Note: the PDK is modified. The flow below ran on IHP SG13G2 with a modified .lib file, in which the cells' delays, pin capacitances and power were randomly rescaled. The results are therefore not those of the original IHP SG13G2. The other PDK files (.lef, .gds, wire RC) are unchanged.

--- config.mk ---
export PLATFORM = ihp-sg13g2
export DESIGN_NAME = ms_mem_slave
export DESIGN_NICKNAME = d
export VERILOG_FILES = /design/src/rtl/ms_mem_slave.sv
export SDC_FILE = /design/constraint.sdc
export NUM_CORES = 1
export LEC_CHECK = 0
export BUFFER_PORTS_ARGS = -buffer_cell sg13g2_buf_1
export CAP_MARGIN = 20
export CORE_MARGIN = 17
export CORE_UTILIZATION = 45
export DETAILED_ROUTE_END_ITERATION = 8
export LIB_FILES = /design/modified/sg13g2_stdcell_typ_1p20V_25C.lib
export PLACE_DENSITY_LB_ADDON = 0.2
export SETUP_SLACK_MARGIN = 0.05
export SYNTH_ARGS = -nofsm -noshare
export SYNTH_HDL_FRONTEND = slang
export SYNTH_SLANG_ARGS = --single-unit
--- constraint.sdc ---
create_clock -name clk -period 14.5 [get_ports clk]
set_clock_uncertainty 0.1 [all_clocks]
set_input_delay 0.725 -clock clk [delete_from_list [all_inputs] [get_ports clk]]
set_output_delay 0.725 -clock clk [all_outputs]
set_load 0.02 [all_outputs]
--- src/rtl/ms_mem_slave.sv ---
// Bus slave endpoint: word-addressed register memory with programmable ack wait
// states and a fixed-latency read-response pipeline.
module ms_mem_slave #(
  parameter int DATA_WIDTH = 32,
  parameter int ADDR_WIDTH = 32,
  parameter int MEM_DEPTH  = 16,
  parameter int ACK_WAIT   = 1,
  parameter int RD_LATENCY = 2
) (
  input  logic                  clk,
  input  logic                  rst,
  input  logic                  req,
  input  logic [ADDR_WIDTH-1:0] addr,
  input  logic                  cmd,
  input  logic [DATA_WIDTH-1:0] wdata,
  output logic                  ack,
  output logic [DATA_WIDTH-1:0] rdata,
  output logic                  resp
);

  localparam int IDX_W = $clog2(MEM_DEPTH);

  typedef enum logic [1:0] {IDLE, WAIT, ACK} state_t;

  state_t                               state, state_nxt;
  logic [7:0]                           cnt, cnt_nxt;
  logic [MEM_DEPTH-1:0][DATA_WIDTH-1:0] mem;
  logic [RD_LATENCY:1]                  vld_pipe;
  logic [RD_LATENCY:1][DATA_WIDTH-1:0]  data_pipe;
  logic [IDX_W-1:0]                     idx;
  logic                                 in_range;
  logic                                 cap;
  logic                                 rd_fire;
  logic                                 wr_fire;
  logic [DATA_WIDTH-1:0]                rd_word;

  always_ff @(posedge clk or posedge rst) begin
    if (rst) begin
      state <= IDLE;
      cnt   <= '0;
      ack   <= 1'b0;
    end else begin
      state <= state_nxt;
      cnt   <= cnt_nxt;
      ack   <= (state_nxt == ACK);
    end
  end

  always_comb begin
    state_nxt = state;
    cnt_nxt   = cnt;
    case (state)
      IDLE: begin
        if (req) begin
          if (ACK_WAIT == 0) begin
            state_nxt = ACK;
          end else begin
            state_nxt = WAIT;
            cnt_nxt   = 8'(ACK_WAIT);
          end
        end
      end
      WAIT: begin
        // Master withdrawing req here aborts with no side effects.
        if (!req) begin
          state_nxt = IDLE;
          cnt_nxt   = '0;
        end else if (cnt == 8'd1) begin
          state_nxt = ACK;
          cnt_nxt   = '0;
        end else begin
          cnt_nxt = cnt - 8'd1;
        end
      end
      ACK:     state_nxt = IDLE;
      default: begin
        state_nxt = IDLE;
        cnt_nxt   = '0;
      end
    endcase
  end

  // Capture on the edge that ends the ack cycle; req gates it so inputs are
  // never sampled while the master is not driving them.
  assign cap      = ack && req;
  assign idx      = addr[IDX_W-1:0];
  assign in_range = ((addr >> IDX_W) == '0);
  assign rd_fire  = cap && !cmd;
  assign wr_fire  = cap && cmd && in_range;
  assign rd_word  = in_range ? mem[idx] : '0;

  always_ff @(posedge clk or posedge rst) begin
    if (rst) begin
      mem <= '0;
    end else if (wr_fire) begin
      mem[idx] <= wdata;
    end
  end

  // Data stages are zeroed when invalid so rdata reads 0 outside resp.
  always_ff @(posedge clk or posedge rst) begin
    if (rst) begin
      vld_pipe  <= '0;
      data_pipe <= '0;
    end else begin
      vld_pipe[1]  <= rd_fire;
      data_pipe[1] <= rd_fire ? rd_word : '0;
      for (int i = 2; i <= RD_LATENCY; i++) begin
        vld_pipe[i]  <= vld_pipe[i-1];
        data_pipe[i] <= data_pipe[i-1];
      end
    end
  end

  assign resp  = vld_pipe[RD_LATENCY];
  assign rdata = data_pipe[RD_LATENCY];

endmodule

--- ihp-sg13g2_excerpts/config.mk ---
# From ihp-sg13g2/config.mk (excerpt)
# The design's config.mk overrides what is set with ?=.
export DONT_USE_CELLS += \
sg13g2_lgcp_1 \
sg13g2_sighold \
sg13g2_slgcp_1 \
sg13g2_dfrbp_2
export IO_PLACER_V ?= Metal2
export IO_PLACER_H ?= Metal3
export CORE_MARGIN ?= 17.5
export PLACE_DENSITY ?= 0.65
export MIN_ROUTING_LAYER    ?= Metal2
export MAX_ROUTING_LAYER    ?= Metal5
--- ihp-sg13g2_excerpts/tech.lef ---
# From ihp-sg13g2/lef/sg13g2_tech.lef (excerpt)
LAYER Metal1
  TYPE ROUTING ;
  DIRECTION HORIZONTAL ;
  PITCH 0.42 ;
  WIDTH 0.16 ;
END Metal1
LAYER Metal2
  TYPE ROUTING ;
  DIRECTION VERTICAL ;
  PITCH 0.48 ;
  WIDTH 0.20 ;
END Metal2
LAYER Metal3
  TYPE ROUTING ;
  DIRECTION HORIZONTAL ;
  PITCH 0.42 ;
  WIDTH 0.20 ;
END Metal3
LAYER Metal4
  TYPE ROUTING ;
  DIRECTION VERTICAL ;
  PITCH 0.48 ;
  WIDTH 0.20 ;
END Metal4
LAYER Metal5
  TYPE ROUTING ;
  DIRECTION HORIZONTAL ;
  PITCH 0.42 ;
  WIDTH 0.20 ;
END Metal5
# From ihp-sg13g2/lef/sg13g2_stdcell.lef (excerpt)
SITE CoreSite
  CLASS CORE ;
  SIZE 0.48 BY 3.78 ;
END CoreSite
--- ihp-sg13g2_excerpts/setRC.tcl ---
# From ihp-sg13g2/setRC.tcl (excerpt)
# Resistance in kohm and capacitance in pF, per um of wire. Final timing uses extracted values instead.
set_layer_rc -layer Metal2 -resistance 2.53519E-03 -capacitance 1.69121E-04
set_layer_rc -layer Metal3 -resistance 1.54329E-03 -capacitance 1.82832E-04
set_layer_rc -layer Metal4 -resistance 6.31424E-04 -capacitance 1.66454E-04
set_layer_rc -layer Metal5 -resistance 6.84051E-04 -capacitance 8.57431E-05
set_wire_rc -signal -resistance 2.07259E-03 -capacitance 1.73072E-04
set_wire_rc -clock -resistance 2.48603E-03 -capacitance 1.44812E-04
--- ihp-sg13g2_excerpts/modified/cells.lib ---
/* modified .lib (not the original values) */
/* Excerpt of the modified library that the flow read. Cells: for some kinds of gate, the type with
   the most instances after synthesis. Some cells of the worst setup path after layout are included.
   Some of that path's arcs have their delay table, with only the index points near the path's slews
   and loads. Of an arc's conditions, only those that set its delay on the path are kept. Further
   tables are examples, with their first few index points only. Everything else is left out. */
/* /design/modified/sg13g2_stdcell_typ_1p20V_25C.lib (modified) */
library (sg13g2_stdcell_typ_1p20V_25C) {
  delay_model : table_lookup;
  capacitive_load_unit (1,pf);
  leakage_power_unit : "1pW";
  time_unit : "1ns";
  voltage_unit : "1V";
  nom_voltage : 1.2;
  power_lut_template (POWER_7x7ds1) {
    variable_1 : input_transition_time;
    variable_2 : total_output_net_capacitance;
  }
  lu_table_template (TIMING_DELAY_7x7ds1) {
    variable_1 : input_net_transition;
    variable_2 : total_output_net_capacitance;
  }
  power_lut_template (passive_POWER_7x1ds1) {
    variable_1 : input_transition_time;
  }
  cell (sg13g2_a22oi_1) {
    area : 10.8486;
    cell_leakage_power : 113.869;
    pin (Y) {
      direction : "output";
      function : "!((A1*A2)+(B1*B2))";
      max_capacitance : 0.3;
      timing () {
        related_pin : "A1";
        timing_sense : negative_unate;
        timing_type : combinational;
        cell_rise (TIMING_DELAY_7x7ds1) {
          index_1 ("0.0186, 0.0966");
          index_2 ("0.001, 0.0234, 0.039");
          values ( \
            "0.0535345, 0.183694, 0.272984", \
            "0.0812077, 0.216667, 0.306326" \
          );
        }
      }
    }
    pin (A1) {
      direction : "input";
      capacitance : 0.00307257;
    }
    pin (A2) {
      direction : "input";
      capacitance : 0.00306473;
    }
    pin (B1) {
      direction : "input";
      capacitance : 0.00300749;
    }
    pin (B2) {
      direction : "input";
      capacitance : 0.00298524;
    }
  }
  cell (sg13g2_and3_1) {
    area : 12.7008;
    pin (X) {
      direction : "output";
      function : "(A*B*C)";
      max_capacitance : 0.3;
      timing () {
        related_pin : "A";
        timing_sense : positive_unate;
        timing_type : combinational;
        cell_rise (TIMING_DELAY_7x7ds1) {
          index_1 ("0.0186, 0.0966, 0.174");
          index_2 ("0.001, 0.0234");
          values ( \
            "0.101587, 0.187024", \
            "0.137521, 0.223534", \
            "0.163679, 0.251427" \
          );
        }
      }
    }
    pin (A) {
      direction : "input";
      capacitance : 0.00202858;
    }
    pin (B) {
      direction : "input";
      capacitance : 0.00201153;
    }
    pin (C) {
      direction : "input";
      capacitance : 0.00201798;
    }
  }
  cell (sg13g2_and4_1) {
    area : 14.5152;
    cell_leakage_power : 94.1836;
    pin (X) {
      direction : "output";
      function : "(A*B*C*D)";
      max_capacitance : 0.3;
      timing () {
        related_pin : "C";
        timing_sense : positive_unate;
        timing_type : combinational;
        cell_rise (TIMING_DELAY_7x7ds1) {
          index_1 ("0.0186, 0.0966");
          index_2 ("0.001, 0.0234, 0.039");
          values ( \
            "0.153315, 0.247348, 0.298334", \
            "0.185303, 0.279663, 0.331009" \
          );
        }
      }
    }
    pin (A) {
      direction : "input";
      capacitance : 0.00189582;
    }
    pin (B) {
      direction : "input";
      capacitance : 0.00199663;
    }
    pin (C) {
      direction : "input";
      capacitance : 0.00199295;
    }
    pin (D) {
      direction : "input";
      capacitance : 0.00199932;
    }
  }
  cell (sg13g2_buf_1) {
    area : 7.2576;
    cell_leakage_power : 107.007;
    pin (X) {
      direction : "output";
      function : "A";
      max_capacitance : 0.3;
      timing () {
        related_pin : "A";
        timing_sense : positive_unate;
        timing_type : combinational;
        cell_rise (TIMING_DELAY_7x7ds1) {
          index_1 ("0.0186, 0.0966, 0.174");
          index_2 ("0.001, 0.0234, 0.039");
          values ( \
            "0.0357846, 0.0830268, 0.114402", \
            "0.0597415, 0.107444, 0.13887", \
            "0.0747274, 0.122961, 0.154327" \
          );
        }
        cell_fall (TIMING_DELAY_7x7ds1) {
          index_1 ("0.0966, 0.174, 0.3294, 0.6408");
          index_2 ("0.039, 0.0648, 0.108");
          values ( \
            "0.127501, 0.168858, 0.237971", \
            "0.142936, 0.184403, 0.253488", \
            "0.165277, 0.20679, 0.275898", \
            "0.196034, 0.237449, 0.306315" \
          );
        }
      }
      internal_power () {
        related_pin : "A";
        rise_power (POWER_7x7ds1) {
          index_1 ("0.0186, 0.0966, 0.174");
          index_2 ("0.001, 0.0234");
          values ( \
            "0.00640015, 0.00685935", \
            "0.00609622, 0.0064726", \
            "0.00613876, 0.00641488" \
          );
        }
      }
    }
    pin (A) {
      direction : "input";
      capacitance : 0.00169754;
    }
  }
  cell (sg13g2_dfrbpq_1) {
    area : 48.9888;
    cell_leakage_power : 316.52;
    pin (Q) {
      direction : "output";
      function : "IQ";
      max_capacitance : 0.3;
      timing () {
        related_pin : "CLK";
        timing_sense : non_unate;
        timing_type : rising_edge;
        cell_rise (TIMING_DELAY_7x7ds1) {
          index_1 ("0.0186, 0.0966, 0.174");
          index_2 ("0.001, 0.0234");
          values ( \
            "0.109418, 0.155089", \
            "0.135718, 0.181791", \
            "0.153686, 0.199675" \
          );
        }
      }
    }
    pin (CLK) {
      direction : "input";
      capacitance : 0.00204956;
      internal_power () {
        rise_power (passive_POWER_7x1ds1) {
          index_1 ("0.0186, 0.0966, 0.174");
          values ( \
            "0.0102735, 0.00991427, 0.00993882" \
          );
        }
      }
    }
    pin (D) {
      direction : "input";
      capacitance : 0.00105052;
    }
    pin (RESET_B) {
      direction : "input";
      capacitance : 0.00376413;
    }
    ff (IQ,IQN) {
      clear : "RESET_B'";
      clocked_on : "CLK";
      next_state : "D";
    }
  }
  cell (sg13g2_inv_1) {
    area : 5.4432;
    cell_leakage_power : 51.6626;
    pin (Y) {
      direction : "output";
      function : "!(A)";
      max_capacitance : 0.3;
      timing () {
        related_pin : "A";
        timing_sense : negative_unate;
        timing_type : combinational;
        cell_rise (TIMING_DELAY_7x7ds1) {
          index_1 ("0.0186, 0.0966");
          index_2 ("0.001, 0.0234");
          values ( \
            "0.0230325, 0.0950845", \
            "0.0446134, 0.142664" \
          );
        }
      }
    }
    pin (A) {
      direction : "input";
      capacitance : 0.00229396;
    }
  }
  cell (sg13g2_mux2_1) {
    area : 18.144;
    cell_leakage_power : 177.364;
    pin (X) {
      direction : "output";
      function : "(!S*A0)+(S*A1)";
      max_capacitance : 0.3;
      timing () {
        related_pin : "S";
        timing_sense : negative_unate;
        timing_type : combinational;
        when : "(A0 * !A1)";
        cell_rise (TIMING_DELAY_7x7ds1) {
          index_1 ("0.174, 0.3294, 0.6408");
          index_2 ("0.001, 0.0234");
          values ( \
            "0.171269, 0.241282", \
            "0.200958, 0.271036", \
            "0.242012, 0.31233" \
          );
        }
      }
      internal_power () {
        related_pin : "S";
        rise_power (POWER_7x7ds1) {
          index_1 ("0.0186, 0.0966, 0.174");
          index_2 ("0.001, 0.0234, 0.039");
          values ( \
            "0.0129798, 0.013524, 0.0135634", \
            "0.0128492, 0.0133658, 0.0134493", \
            "0.0128045, 0.01322, 0.0133081" \
          );
        }
      }
    }
    pin (A0) {
      direction : "input";
      capacitance : 0.00247469;
    }
    pin (A1) {
      direction : "input";
      capacitance : 0.0025673;
    }
    pin (S) {
      direction : "input";
      capacitance : 0.00449478;
    }
  }
  cell (sg13g2_nand4_1) {
    area : 10.8864;
    cell_leakage_power : 63.1845;
    pin (Y) {
      direction : "output";
      function : "!(A*B*C*D)";
      max_capacitance : 0.3;
      timing () {
        related_pin : "B";
        timing_sense : negative_unate;
        timing_type : combinational;
        cell_fall (TIMING_DELAY_7x7ds1) {
          index_1 ("0.0186, 0.0966");
          index_2 ("0.0648, 0.108");
          values ( \
            "0.36156, 0.574741", \
            "0.382592, 0.595887" \
          );
        }
      }
    }
    pin (A) {
      direction : "input";
      capacitance : 0.00241167;
    }
    pin (B) {
      direction : "input";
      capacitance : 0.00252869;
    }
    pin (C) {
      direction : "input";
      capacitance : 0.00254442;
    }
    pin (D) {
      direction : "input";
      capacitance : 0.00251945;
    }
  }
  cell (sg13g2_nor2_1) {
    area : 7.2576;
    cell_leakage_power : 64.6803;
    pin (Y) {
      direction : "output";
      function : "!(A+B)";
      max_capacitance : 0.3;
      timing () {
        related_pin : "A";
        timing_sense : negative_unate;
        timing_type : combinational;
        cell_rise (TIMING_DELAY_7x7ds1) {
          index_1 ("0.0186, 0.0966, 0.174");
          index_2 ("0.001, 0.0234, 0.039");
          values ( \
            "0.0268467, 0.110667, 0.168125", \
            "0.0419908, 0.130586, 0.188237", \
            "0.0502195, 0.147965, 0.206353" \
          );
        }
      }
    }
    pin (A) {
      direction : "input";
      capacitance : 0.00301027;
    }
    pin (B) {
      direction : "input";
      capacitance : 0.00288987;
    }
  }
  cell (sg13g2_o21ai_1) {
    area : 9.072;
    cell_leakage_power : 117.775;
    pin (Y) {
      direction : "output";
      function : "!((A1+A2)*B1)";
      max_capacitance : 0.3;
      timing () {
        related_pin : "A1";
        timing_sense : negative_unate;
        timing_type : combinational;
        cell_rise (TIMING_DELAY_7x7ds1) {
          index_1 ("0.0186, 0.0966");
          index_2 ("0.001, 0.0234, 0.039");
          values ( \
            "0.0761993, 0.254935, 0.377322", \
            "0.108697, 0.291876, 0.414586" \
          );
        }
      }
    }
    pin (A1) {
      direction : "input";
      capacitance : 0.00330412;
    }
    pin (A2) {
      direction : "input";
      capacitance : 0.00327379;
    }
    pin (B1) {
      direction : "input";
      capacitance : 0.00314544;
    }
  }
  cell (sg13g2_or4_1) {
    area : 14.5152;
    cell_leakage_power : 68.26;
    pin (X) {
      direction : "output";
      function : "(A+B+C+D)";
      max_capacitance : 0.3;
      timing () {
        related_pin : "A";
        timing_sense : positive_unate;
        timing_type : combinational;
        cell_rise (TIMING_DELAY_7x7ds1) {
          index_1 ("0.0186, 0.0966, 0.174");
          index_2 ("0.001, 0.0234");
          values ( \
            "0.049987, 0.101521", \
            "0.0818662, 0.133287", \
            "0.103895, 0.15623" \
          );
        }
      }
    }
    pin (A) {
      direction : "input";
      capacitance : 0.00238082;
    }
    pin (B) {
      direction : "input";
      capacitance : 0.00229738;
    }
    pin (C) {
      direction : "input";
      capacitance : 0.00226724;
    }
    pin (D) {
      direction : "input";
      capacitance : 0.00219171;
    }
  }
  cell (sg13g2_xnor2_1) {
    area : 14.5152;
    cell_leakage_power : 173.343;
    pin (Y) {
      direction : "output";
      function : "!(A^B)";
      max_capacitance : 0.3;
      timing () {
        related_pin : "A";
        timing_sense : non_unate;
        timing_type : combinational;
        cell_rise (TIMING_DELAY_7x7ds1) {
          index_1 ("0.0186, 0.0966, 0.174");
          index_2 ("0.001, 0.0234, 0.039");
          values ( \
            "0.0489565, 0.167773, 0.248712", \
            "0.073744, 0.196725, 0.277991", \
            "0.0891425, 0.22173, 0.303699" \
          );
        }
      }
    }
    pin (A) {
      direction : "input";
      capacitance : 0.00410391;
    }
    pin (B) {
      direction : "input";
      capacitance : 0.00371447;
    }
  }
}
Results with the modified .lib:
Word-level counts from Yosys, hierarchy flattened
Index checks and enable logic that the tools add are counted.

word-level totals
  register bits after elaboration = 589
  input port bits = 68

cells by class
  $add $sub $neg = 1
  magnitude comparators = 2
  equal/unequal tests = 5
  multiplexer cells = 15
  bitwise operators = 1
  reductions and logical operators = 9

operators with widths
  cell                                                  number
  bitwise mux 512 bit                                   1
  binary-select mux 32 bit (select 4 bit)               1
  demux 32 bit (select 4 bit)                           1
  two-way mux 32 bit                                    4
  zero test 32 bit                                      1
  two-way mux 8 bit                                     3
  one-hot mux 8 bit (3 select lines)                    1
  == test 8 x 1 -> 1 bit (second input constant)        1
  subtractor 8 x 1 -> 8 bit (second input constant)     1
  two-way mux 2 bit                                     3
  logical AND 1 bit                                     5
  < comparator 4 x 5 -> 1 bit (second input constant)   1
  == test 2 bit (second input constant)                 2
  >= comparator 4 x 1 -> 1 bit (second input constant)  1
  one-hot mux 2 bit (2 select lines)                    1
  == test 2 x 1 -> 1 bit (second input constant)        1
  zero test 2 bit                                       1
  != test 2 bit (second input constant)                 1
  AND reduction 2 bit                                   1
  zero test 1 bit                                       1
  inverter 1 bit                                        1

Depth between registers and ports, before layout
  word-level depth = 5
  mapped depth = 9
  gate-level depth less buffers = 4

Worst setup path before layout
Ideal clock, no wire load.

  kind = input to register
  start = in req
  end = reg mem[224] in the netlist's numbering
  library setup time = 0.085 ns
  data arrival time = 1.534 ns
  slack = 12.780 ns
  stages = 8
  buffers on the path = 4
  path through = buf_8 > and3_1 > and4_1 > buf_8 > and4_1 > buf_8 > buf_16 > mux2_1

on the way
  word-level cells in the longest chain between the ends = 3

ends and longest elaborated chain
  item                             line  source
  from (decl)                      12    input logic req,
  logical AND 1 bit                85    assign cap = ack && req;
  logical AND 1 bit (2 in a row)   89    assign wr_fire = cap && cmd && in_range;
  to (signal, indexed assignment)  96    mem[idx] <= wdata;
  to (decl)                        27    logic [MEM_DEPTH-1:0][DATA_WIDTH-1:0] mem;

Every way passes these cells.
A chain may end at the register's enable or synchronous reset.

Final worst setup path
  start = in req
  end = reg mem[406] in the netlist's numbering

Same word-level chain as after synthesis.

Use of the excerpt's cells after synthesis
instances and area
  cell type         number  total area (um^2)
  dfrbpq_1          588     28805.4
  mux2_1            511     9271.6
  buf_1             102     740.3
  a22oi_1           64      694.3
  nand4_1           18      196.0
  nor2_1            9       65.3
  o21ai_1           7       63.5
  and4_1            3       43.5
  xnor2_1           3       43.5
  inv_1             3       16.3
  or4_1             2       29.0
  and3_1            1       12.7
  other types (18)  317     8215.6
  all cells         1628    48197.1

Slew, load and delay along the final worst setup path
With extracted wires. A load is pins plus wire; the timer also models wire resistance, so a delay can differ from the table's value at that load.

start of the path
  kind = input to register
  input arrival = 0.7250 ns

arcs
  cell type  timing arc  edges         wire delay to the input (ns)  slew at the input (ns)  load capacitance (pF)  cell delay (ns)  arrival at the output (ns)
  buf_1      A -> X      rise -> rise  0.0000                        0.0000                  0.0175                 0.0646           0.7896
  and3_1     A -> X      rise -> rise  0.0004                        0.0564                  0.0040                 0.1306           0.9206
  and4_1     C -> X      rise -> rise  0.0000                        0.0406                  0.0302                 0.2783           1.1990
  buf_1      A -> X      rise -> rise  0.0011                        0.1576                  0.0218                 0.1159           1.3160
  nand4_1    B -> Y      rise -> fall  0.0002                        0.0700                  0.0808                 0.4523           1.7685
  buf_1      A -> X      fall -> fall  0.0008                        0.5578                  0.0709                 0.2374           2.0067
  buf_1      A -> X      fall -> fall  0.0026                        0.1622                  0.0852                 0.2132           2.2226
  mux2_1     S -> X      fall -> rise  0.0017                        0.1919                  0.0044                 0.1851           2.4094

end of the path
  data arrival time = 2.4094 ns
  required time = 14.5273 ns
  slack = 12.1179 ns

Results with the modified .lib:
==> impl_results.md <==
* Die Width at 361 um
* Placed Area at 0.0477 sq mm
* Global-route wire length before repair at 130 mm
* Fin. Hold Viols at 0
* Total grt overflow at 0
* Setup Fix Bufs, Post-CTS at 0
* Antenna viol nets, final at 0
* Global route hottest layer: Metal2
* R2R depth at 7
* CTS root buf: buf_16
* Fin crit period at about 2.4 ns
* Core Util, Final at 0.490
* Top-area cell type share of the netlist area at 0.598
* Initial DRC count at 594
* Status: finished, violations left
* IO Port Bufs at about 100
* Final net count at 1961
* Sink Count at 588
* Fin. max-slew vios at 0
* Cells after Synth at 1628
* N_diodes at 0
* Max-fanout violation count at 1
* # placed instances at between 1500 and 2000
* Grt Metal4 use at 0.00161
* Most frequent cells in the layout: dfrbpq_1, mux2_1, buf_1
* Crit-path max FO at 8
* Vias in the first global route at around 16000
* Footprint of the multi-input gates at 0.0160 sq mm
* CP Data Required Time at about 15 ns
* Tap Cells at 0
* Cell Area, Synth at 0.0482 sq mm
* Number of fill cells in the layout at 5441
* Crit. End Element: flop
* Fmax achieved at 0.420 GHz
* RD Place Congestion at between 0.4 and 0.5
* Fin cells at 1898
* Post-CTS Hold Buffers at 0
* # setup viols final at 0
* Max_cap viols at 0
* Initial antenna violation count at 0
* Routed via count at 14339
* Cts bufs inserted at 91
* Synthesized area per cell at 29.6 sq um
* Hold depth at 0
* Worst r2r dst: mem[406]
* Pwr dens at 71.3 mW/mm^2
* Metal2 GRT Util at 0.207
* CP Class: input pin to flop
* Failing checks: fanout limit
* Synth unique cells at 30
* Clock transition at the registers of the reported paths at approximately 0.020 ns
* RSZ-0062 raised after global routing: false
* Die ar. at between 0.1 and 0.15 sq mm
* Syn nets at 1696
* GRT Overall Usage at 0.0872
* Leading cell type in the layout, fill and taps excluded: dfrbpq_1
* Pre-Repair DR Iteration Count at 4
* Transition time of the tightest slew-check pin at ~0.56 ns
* Clk buf depth at 3
* Crit share post-route at 0.164
* Main area contributors after synthesis: dfrbpq_1, mux2_1, mux4_1
* Avg Vias per Cell at 7.55
* Hold Crit Class: flop to flop
* # IOs at about 100
* Drt wl/cell at 46.0 um
* WP data arrival at roughly 2.4 ns
* Initial Util at 0.454
* Critical path origin: req
* Synth-to-Final Area Change at 8.06%
* Post-synthesis sequential area ratio at 0.598
* Slew HR at 0.777
* Yosys warns at 1
* Critical Path Source Type: input pin
* Synth area leader: dfrbpq_1
* Metal3 Track Usage GR at 0.146
* Resized cells post-CTS at 0
* Power, Total at 3710 uW
* Reg area at 0.0288 sq mm
* Seq cells post-synth at 588
* CTS tree: built
* Core Box Area at 0.106 sq mm
* Lkg Pwr at 3.53 uW
* Share of cells above drive strength 1 at 0.0537
* Die height at about 360 um
* Final WL at 87.3 mm
* VDD IR-drop max at 0.771 mV
* Largest net degree at the start of global routing at 17
* Htree depth at 4
* Worst Hold Launch: data_pipe[3]
* Final Cell Area at 0.0521 sq mm
* HPWL after DPL at 61.2 mm
* Hold Path End: rdata[3]
* Setup total negative slack at 0 ns
* DRC viols at 0
* FF-to-FF Start: ack
* R2R setup slack at between 10 and 15 ns
* Worst-Skew Late Latency at 0.21 ns
* Row count at 86
==> worst max path at each step <==
| stage | cells past startpoint | end | slack (ns) |
|---|---|---|---|
| after floorplan | 1 | ack | 5.74 |
| after global placement | 8 | mem[405] | 11.89 |
| after detailed placement | 8 | mem[403] | 11.87 |
| after CTS | 8 | mem[406] | 12.12 |
| after global routing | 8 | mem[404] | 12.02 |
| final | 8 | mem[406] | 12.12 |
==> sequential cells by signal, summed over array words and instances, names as in the netlist <==
register	count
mem	512
data_pipe	32
rdata	32
cnt	8
vld_pipe	2
ack	1
state	1
==> power breakdown <==
part	switching [uW]	internal [uW]	total, uW
clock	401	1090	1490
sequential	6.12	2060	2070
combinational	67.3	80.8	148
total	475	3230	3710
==> cell usage after synthesis, drive strengths merged <==
master    n
and3      1
nand2     3
xor2      2
or3       1
or2       1
dfrbpq  588
nor3      1
xnor2     3
inv       3
a21oi    34
o21ai     7
nor2b     6
nand4    18
nor2      9
nand2b    2
buf     227
and4      3
or4       2
a22oi    64
nor4      7
mux2    512
nand3b    3
and2      3
mux4    128
==> logic make-up after synthesis <==
group / count (synthesis) / synth area share
muxes: 640 / 0.294
DFF: 588 / 0.598
buffers and inverters: 230 / 0.0713
AOI/OAI and AO/OA: 105 / 0.0221
and+or+nand+nor: 60 / 0.0134
xor gates and xnor gates: 5 / 0.00151
==> metrics by stage <==
stage / hold WS [ns] / setup slack (ns)
6_report: 0.0248 / 12.12
5_1_grt: 0.00715 / 12.02
4_1_cts: 0.0193 / 12.12
3_5_place_dp: 0.0271 / 11.87
3_3_place_gp: 0.0270 / 11.89
2_1_floorplan: 0.0267 / 5.74
==> cell type report <==
| type | count | share of cell area |
|---|---|---|
| sequential | 588 | 0.553 |
| multi-input combinational | 810 | 0.306 |
| clock buffer | 97 | 0.0845 |
| timing repair buffer | 399 | 0.0556 |
| inverter | 3 | 0.000314 |
| clock inverter | 1 | 0.000209 |
==> critical path, cell delays in order <==
cell and delay, ns:
buf_1 0.06, and3_1 0.13, and4_1 0.28, buf_1 0.12
nand4_1 0.45, buf_1 0.24, buf_1 0.21, mux2_1 0.19
==> metal layers <==
layer / wire length, um / up-vias
Metal1: - / 7128
Metal4: 1120 / 4
Metal2: 45400 / 7060
Metal5: 12 / -
Metal3: 40800 / 147
No activity file was read; power rests on OpenSTA's default activity.
